[src/rtl/adc733_cfg_sched_if.sv]
// adc733_cfg_sched_if
// Bundles the requester bus and the codec control-word handshake used by
// adc733_cfg_sched.
//   req          requester -> sched  per-requester write request (level)
//   req_reg      requester -> sched  3-bit register address, slice i per requester
//   req_data     requester -> sched  8-bit register data, slice i per requester
//   gnt          sched -> requester  one-hot owner of the current transaction
//   done         sched -> requester  one-cycle pulse, word accepted by the core
//   err          sched -> requester  one-cycle pulse, transaction timed out
//   control_word sched -> core       packed 16-bit control word
//   cw_valid     sched -> core       control_word is valid
//   word_sent    core -> sched       one-cycle pulse, word shifted out
//   busy         sched -> observers  scheduler not idle
// master: scheduler side. slave: requesters / codec core side.
interface adc733_cfg_sched_if #(
  parameter int NUM_REQ = 3
);
  logic [NUM_REQ-1:0]   req;
  logic [3*NUM_REQ-1:0] req_reg;
  logic [8*NUM_REQ-1:0] req_data;
  logic [NUM_REQ-1:0]   gnt;
  logic [NUM_REQ-1:0]   done;
  logic [NUM_REQ-1:0]   err;
  logic [15:0]          control_word;
  logic                 cw_valid;
  logic                 word_sent;
  logic                 busy;

  modport master (
    input  req, req_reg, req_data, word_sent,
    output gnt, done, err, control_word, cw_valid, busy
  );

  modport slave (
    output req, req_reg, req_data, word_sent,
    input  gnt, done, err, control_word, cw_valid, busy
  );
endinterface

[src/rtl/adc733_cfg_sched.sv]
// adc733_cfg_sched
// Round-robin scheduler sharing the ADC733 codec control-word path among
// NUM_REQ register-write requesters. The granted request is packed into a
// 16-bit control word, held until the codec core pulses word_sent or the
// timeout expires, and the owner gets a done or err pulse.
// Ports:
//   clk  system clock
//   rst  synchronous reset, active-high
//   bus  adc733_cfg_sched_if.master (requester bus + codec handshake + busy)
//
// state  | meaning
// IDLE   | waiting for any req, round-robin search from ptr
// LOAD   | gnt asserted, control word captured from the owner's slice
// SEND   | cw_valid held, timeout counter running
// RESP   | done/err pulse to owner, pointer advanced past owner
module adc733_cfg_sched #(
  parameter int         NUM_REQ     = 3,
  parameter logic [2:0] DEV_ADDR    = 3'd0,
  parameter int         TIMEOUT_CYC = 4096
) (
  input logic                clk,
  input logic                rst,
  adc733_cfg_sched_if.master bus
);

  localparam int IDX_W = (NUM_REQ > 1) ? $clog2(NUM_REQ) : 1;
  localparam int CNT_W = (TIMEOUT_CYC > 1) ? $clog2(TIMEOUT_CYC) : 1;
  localparam logic [CNT_W-1:0] CNT_LAST = CNT_W'(TIMEOUT_CYC - 1);
  localparam logic [IDX_W-1:0] IDX_LAST = IDX_W'(NUM_REQ - 1);

  typedef enum logic [1:0] {
    S_IDLE = 2'd0,
    S_LOAD = 2'd1,
    S_SEND = 2'd2,
    S_RESP = 2'd3
  } state_t;

  state_t             state, state_n;
  logic [IDX_W-1:0]   idx, idx_n;
  logic [IDX_W-1:0]   ptr, ptr_n;
  logic [CNT_W-1:0]   cnt, cnt_n;
  logic [NUM_REQ-1:0] gnt_q, gnt_n;
  logic [NUM_REQ-1:0] done_q, done_n;
  logic [NUM_REQ-1:0] err_q, err_n;
  logic [15:0]        cw_q, cw_n;
  logic               cwv_q, cwv_n;

  logic [2:0]         reg_a  [NUM_REQ];
  logic [7:0]         data_a [NUM_REQ];

  logic               arb_hit;
  logic [IDX_W-1:0]   arb_idx;
  logic [NUM_REQ-1:0] own_sel;

  // Unpack the flat request buses so the owner's fields can be indexed.
  for (genvar g = 0; g < NUM_REQ; g++) begin : g_unpack
    assign reg_a[g]  = bus.req_reg[3*g +: 3];
    assign data_a[g] = bus.req_data[8*g +: 8];
  end

  // First requesting index at or after ptr, wrapping modulo NUM_REQ.
  always_comb begin
    logic [IDX_W:0]   sum;
    logic [IDX_W-1:0] cand;
    arb_hit = 1'b0;
    arb_idx = '0;
    sum     = '0;
    cand    = '0;
    for (int k = 0; k < NUM_REQ; k++) begin
      sum = {1'b0, ptr} + (IDX_W+1)'(k);
      if (sum >= (IDX_W+1)'(NUM_REQ)) begin
        sum = sum - (IDX_W+1)'(NUM_REQ);
      end
      cand = sum[IDX_W-1:0];
      if (!arb_hit && bus.req[cand]) begin
        arb_hit = 1'b1;
        arb_idx = cand;
      end
    end
  end

  always_comb begin
    own_sel      = '0;
    own_sel[idx] = 1'b1;
  end

  always_comb begin
    state_n = state;
    idx_n   = idx;
    ptr_n   = ptr;
    cnt_n   = cnt;
    gnt_n   = gnt_q;
    done_n  = '0;
    err_n   = '0;
    cw_n    = cw_q;
    cwv_n   = cwv_q;

    unique case (state)
      S_IDLE: begin
        if (arb_hit) begin
          idx_n          = arb_idx;
          gnt_n          = '0;
          gnt_n[arb_idx] = 1'b1;
          state_n        = S_LOAD;
        end
      end

      S_LOAD: begin
        cw_n    = {2'b10, DEV_ADDR, reg_a[idx], data_a[idx]};
        cwv_n   = 1'b1;
        cnt_n   = '0;
        state_n = S_SEND;
      end

      S_SEND: begin
        // word_sent is checked first so it wins a tie with the timeout.
        if (bus.word_sent) begin
          done_n  = own_sel;
          cwv_n   = 1'b0;
          gnt_n   = '0;
          state_n = S_RESP;
        end else if (cnt == CNT_LAST) begin
          err_n   = own_sel;
          cwv_n   = 1'b0;
          gnt_n   = '0;
          state_n = S_RESP;
        end else begin
          cnt_n = cnt + 1'b1;
        end
      end

      S_RESP: begin
        ptr_n   = (idx == IDX_LAST) ? '0 : idx + 1'b1;
        state_n = S_IDLE;
      end

      default: begin
        state_n = S_IDLE;
      end
    endcase
  end

  always_ff @(posedge clk) begin
    if (rst) begin
      state  <= S_IDLE;
      idx    <= '0;
      ptr    <= '0;
      cnt    <= '0;
      gnt_q  <= '0;
      done_q <= '0;
      err_q  <= '0;
      cw_q   <= 16'h0000;
      cwv_q  <= 1'b0;
    end else begin
      state  <= state_n;
      idx    <= idx_n;
      ptr    <= ptr_n;
      cnt    <= cnt_n;
      gnt_q  <= gnt_n;
      done_q <= done_n;
      err_q  <= err_n;
      cw_q   <= cw_n;
      cwv_q  <= cwv_n;
    end
  end

  assign bus.gnt          = gnt_q;
  assign bus.done         = done_q;
  assign bus.err          = err_q;
  assign bus.control_word = cw_q;
  assign bus.cw_valid     = cwv_q;
  assign bus.busy         = (state != S_IDLE);

endmodule

[src/flat_wrapper.sv]
// flat-port wrapper written by rule: the top's interface ports become plain ports
module adc733_cfg_sched_flat 
#(
  parameter int         NUM_REQ     = 3,
  parameter logic [2:0] DEV_ADDR    = 3'd0,
  parameter int         TIMEOUT_CYC = 4096
)
  (clk, rst, bus_req, bus_req_reg, bus_req_data, bus_word_sent, bus_gnt, bus_done, bus_err, bus_control_word, bus_cw_valid, bus_busy);
  adc733_cfg_sched_if #(.NUM_REQ(NUM_REQ)) bus_i ();
  input logic clk;
  input logic rst;
  input wire logic [$bits(bus_i.req)-1:0] bus_req;
  input wire logic [$bits(bus_i.req_reg)-1:0] bus_req_reg;
  input wire logic [$bits(bus_i.req_data)-1:0] bus_req_data;
  input wire logic [$bits(bus_i.word_sent)-1:0] bus_word_sent;
  output wire logic [$bits(bus_i.gnt)-1:0] bus_gnt;
  output wire logic [$bits(bus_i.done)-1:0] bus_done;
  output wire logic [$bits(bus_i.err)-1:0] bus_err;
  output wire logic [$bits(bus_i.control_word)-1:0] bus_control_word;
  output wire logic [$bits(bus_i.cw_valid)-1:0] bus_cw_valid;
  output wire logic [$bits(bus_i.busy)-1:0] bus_busy;
  assign bus_i.req = bus_req;
  assign bus_i.req_reg = bus_req_reg;
  assign bus_i.req_data = bus_req_data;
  assign bus_i.word_sent = bus_word_sent;
  assign bus_gnt = bus_i.gnt;
  assign bus_done = bus_i.done;
  assign bus_err = bus_i.err;
  assign bus_control_word = bus_i.control_word;
  assign bus_cw_valid = bus_i.cw_valid;
  assign bus_busy = bus_i.busy;
  adc733_cfg_sched #(.NUM_REQ(NUM_REQ), .DEV_ADDR(DEV_ADDR), .TIMEOUT_CYC(TIMEOUT_CYC)) u_core (.clk(clk), .rst(rst), .bus(bus_i));
endmodule
[config.mk]
export PLATFORM = asap7
export DESIGN_NAME = adc733_cfg_sched_flat
export DESIGN_NICKNAME = d
export VERILOG_FILES = /design/src/rtl/adc733_cfg_sched_if.sv /design/src/rtl/adc733_cfg_sched.sv /design/src/flat_wrapper.sv
export SDC_FILE = /design/constraint.sdc
export NUM_CORES = 1
export LEC_CHECK = 0
export BUFFER_PORTS_ARGS = -buffer_cell BUFx2_ASAP7_75t_R
export CORE_UTILIZATION = 30
export CORNER = TC
export CTS_BUF_LIST = BUFx8_ASAP7_75t_R
export DETAILED_ROUTE_END_ITERATION = 12
export SKIP_CTS_REPAIR_TIMING = 1
export SYNTH_ARGS = -nofsm -noshare
export SYNTH_HDL_FRONTEND = slang
export SYNTH_SLANG_ARGS = --single-unit
[constraint.sdc]
# times in ps, capacitances in fF
create_clock -name clk -period 350 [get_ports clk]
set_input_delay 0 -clock clk [delete_from_list [all_inputs] [get_ports clk]]
set_output_delay 0 -clock clk [all_outputs]
set_load 0.5 [all_outputs]
==> results.sh <==
export IMPL_setup_viol=0
export IMPL_route_vias_total=2281
export IMPL_die_h_um=12.1
export IMPL_synth_distinct_cells=35
export IMPL_vdd_drop_max_uv=2830
export IMPL_syn_inst=240
export IMPL_path_class="reg2reg"
export IMPL_numPortBuffers=61
export IMPL_status="completed"
export IMPL_dp_cells=362
export IMPL_placed_cell_area_um2=35.9
export IMPL_synth_area_leaders="DFFHQNx1 (38%), AO221x1 (6.2%), OA211x2 (6.1%)"
export IMPL_fmax_ghz=3.35
export IMPL_diodes=0
export IMPL_drc_errors=0
export IMPL_finalPower_w=0.000321
export IMPL_seq_area_um2=11.7
export IMPL_netlist_area_um2=30.6
export IMPL_skew_ps=2.37
export IMPL_die_x_um=12.1
export IMPL_clkTransAtPathRegs_ps=17
export IMPL_async_reset_ff_share_pct=0
export IMPL_hp_class="in2reg"
export IMPL_syn_to_final_growth_pct=22.3
export IMPL_hold_viol_final=0
export IMPL_hpwl_um=470
export IMPL_wl_per_cell_um=1.63
export IMPL_grt_pass1_vias=2276
export IMPL_fin_area_um2=37.5
export IMPL_slowest_delay_ps=73
export IMPL_power_density_nw_per_um2=8570
export IMPL_n_fill_cell=521
export IMPL_maxCapViolCount=0
export IMPL_root_buffer="BUFx8"
export IMPL_ys_seq_elements=40
export IMPL_path_max_fanout=8
export IMPL_synthDominantCellAreaShare_pct=38.1
export IMPL_core_um2=100
export IMPL_initial_core_util_pct=30.5
export IMPL_crit_required_ps=388
export IMPL_cp_slowest_cell="DFFHQNx1"
export IMPL_firstDrtPassIters=4
export IMPL_overflow=0
export IMPL_numCtsBuffers=5
export IMPL_grt_pass1_wl_um=996
export IMPL_critPathLaunchType="flop"
export IMPL_period_minus_slack_ps=299
export IMPL_postSynthAreaPerCell_um2=0.128
export IMPL_cts_tree="built"
export IMPL_multi_input_area_um2=15.4
export IMPL_final_nets=340
export IMPL_drive_gt1_share_pct=44.0
export IMPL_setup_tns_final_ps=0
export IMPL_htreeDepth=2
export IMPL_grt_max_degree=32
export IMPL_finalWirelength_um=613
export IMPL_worst_pin_slew_ps=184
export IMPL_dr_first_iter_drc_count=37
export IMPL_io_pins=66
export IMPL_avgViaCountPerCell=6.07
export IMPL_synth_warnings=1
export IMPL_worstSkewPairLatency_ps=48
export IMPL_period_share_pct=85.4
export IMPL_crit_path_cell_trace="OR3x1, NOR3x2, AO21x1, AO22x1, AO32x2"
export IMPL_rsz0062_at_grt="false"
export IMPL_cp_end_kind="flop"
export IMPL_slew_headroom_pct=42.4
export IMPL_dieArea_um2=147
export IMPL_final_util_pct=37.3
export IMPL_synth_top_cell_by_area="DFFHQNx1"
export IMPL_p_leak_nw=31.0
export IMPL_ant_nets=0
export IMPL_synth_ff_type="DFFHQNx1"
export IMPL_grt_usage_pct=5.24
export IMPL_clockBufferDepth=2
export IMPL_clock_sinks=40
export IMPL_crit_arrival_ps=337
export IMPL_rows=37
export IMPL_yosysSeqAreaShare_pct=38.1
export IMPL_finalNonFillerCells=376
export IMPL_routabilityCongestion=0.521
export IMPL_slew_viol_final=0
-- layout make-up --
| type | count | area share (%) |
|---|---|---|
| sequential | 40 | 31.1 |
| tie | 4 | 0.467 |
| tap | 74 | 5.76 |
| inverter | 41 | 4.79 |
| timing repair buffer | 70 | 13.7 |
| clock inverter | 3 | 0.584 |
| multi-input combinational | 139 | 41.2 |
| clock buffer | 5 | 2.33 |
-- cells in the final DEF, fill, tap and decap left out, drive strengths merged --
| cell | netlist | layout |
|---|---|---|
| NOR3 | 4 | 4 |
| INV | 41 | 44 |
| NAND3 | 2 | 2 |
| OA211 | 16 | 16 |
| AND5 | 2 | 2 |
| NAND2 | 6 | 6 |
| XNOR2 | 2 | 2 |
| AOI21 | 2 | 2 |
| DFFHQN | 40 | 40 |
| AND4 | 1 | 1 |
| AO22 | 1 | 1 |
| AND3 | 9 | 9 |
| AOI211 | 3 | 3 |
| OR3 | 5 | 5 |
| TIELO | 1 | 4 |
| BUF | 19 | 75 |
| OA21 | 8 | 8 |
| OR2 | 3 | 3 |
| OAI21 | 4 | 4 |
| OR4 | 3 | 3 |
| NOR2 | 7 | 7 |
| OAI22 | 3 | 3 |
| AO32 | 5 | 5 |
| AOI22 | 1 | 1 |
| AND2 | 21 | 21 |
| AO21 | 18 | 18 |
| AO221 | 13 | 13 |
-- cells in the mapped netlist, types with 2 or more instances --
master and count:
AND5x1 2, OR3x1 4, AO221x1 13, NAND3x1 2, NOR3x2 2, OAI21x1 4
BUFx2 14, OA211x2 16, AOI21x1 2, DFFHQNx1 40, NAND2x1 6, OR4x1 3
OA21x2 8, OAI22x1 3, AO32x1 4, AOI211x1 3, INVx1 41, AO21x1 18
AND3x1 8, AND2x2 21, BUFx6f 4, OR2x2 3, NOR3x1 2, NOR2x1 6
-- report_power, final --
| part | switching [W] | internal (W) | leakage, nW |
|---|---|---|---|
| sequential | 0.00000426 | 0.000148 | 8.88 |
| combinational | 0.0000328 | 0.0000348 | 20.7 |
| clock | 0.0000489 | 0.0000519 | 1.42 |
| total | 0.0000859 | 0.000235 | 31.0 |
-- cells by family after synthesis --
group | Yosys count | synth area share (%)
compound gates | 74 | 28.4
xor+xnor | 2 | 1.09
buf+inv | 60 | 11.4
flops | 40 | 38.1
other cells | 1 | 0.143
simple gates | 63 | 20.9
-- critical path, delay by kind of cell (launching register included) --
kind | cells | cell delay [ps]
flip-flops | 1 | 73
AO/OA/AOI/OAI | 3 | 112
AND/OR/NAND/NOR | 2 | 100
-- sequential cells by signal, summed over array words and instances (netlist names) --
name	count
u_core.bus.control_word	12
u_core.cnt	12
u_core.bus.done	3
u_core.bus.err	3
u_core.bus.gnt	3
u_core.idx	2
u_core.ptr	2
u_core.state	2
u_core.bus.cw_valid	1
-- path summary, 6_finish.rpt --
path	startpoint	endpoint	slack, ps	cells after the start
min	rst	u_core.cnt[1]	5	4
max reg2reg	u_core.cnt[0]	u_core.cnt[4]	51	5
min reg2reg	u_core.cnt[11]	u_core.cnt[11]	54	1
max	u_core.cnt[0]	u_core.cnt[4]	51	5
-- layer usage --
metal  vias to the layer above  wire [um]  global-route usage, %
M4                          45         48                   2.22
M5                           0         27                   1.98
M2                        1184        246                   11.4
M6                           0          0                      0
M1                         940          -                      -
M3                         112        291                   10.1
M7                           -          0                      0
-- through the flow --
step	worst slack [ps]	hold slack (ps)
floorplan	87.8	2.05
global placement	52.8	27.5
detailed placement	48.0	28.4
CTS	52.5	-25.0
global route	41.5	7.02
finish	51.2	5.13
No activity file was read; power rests on OpenSTA's default activity.
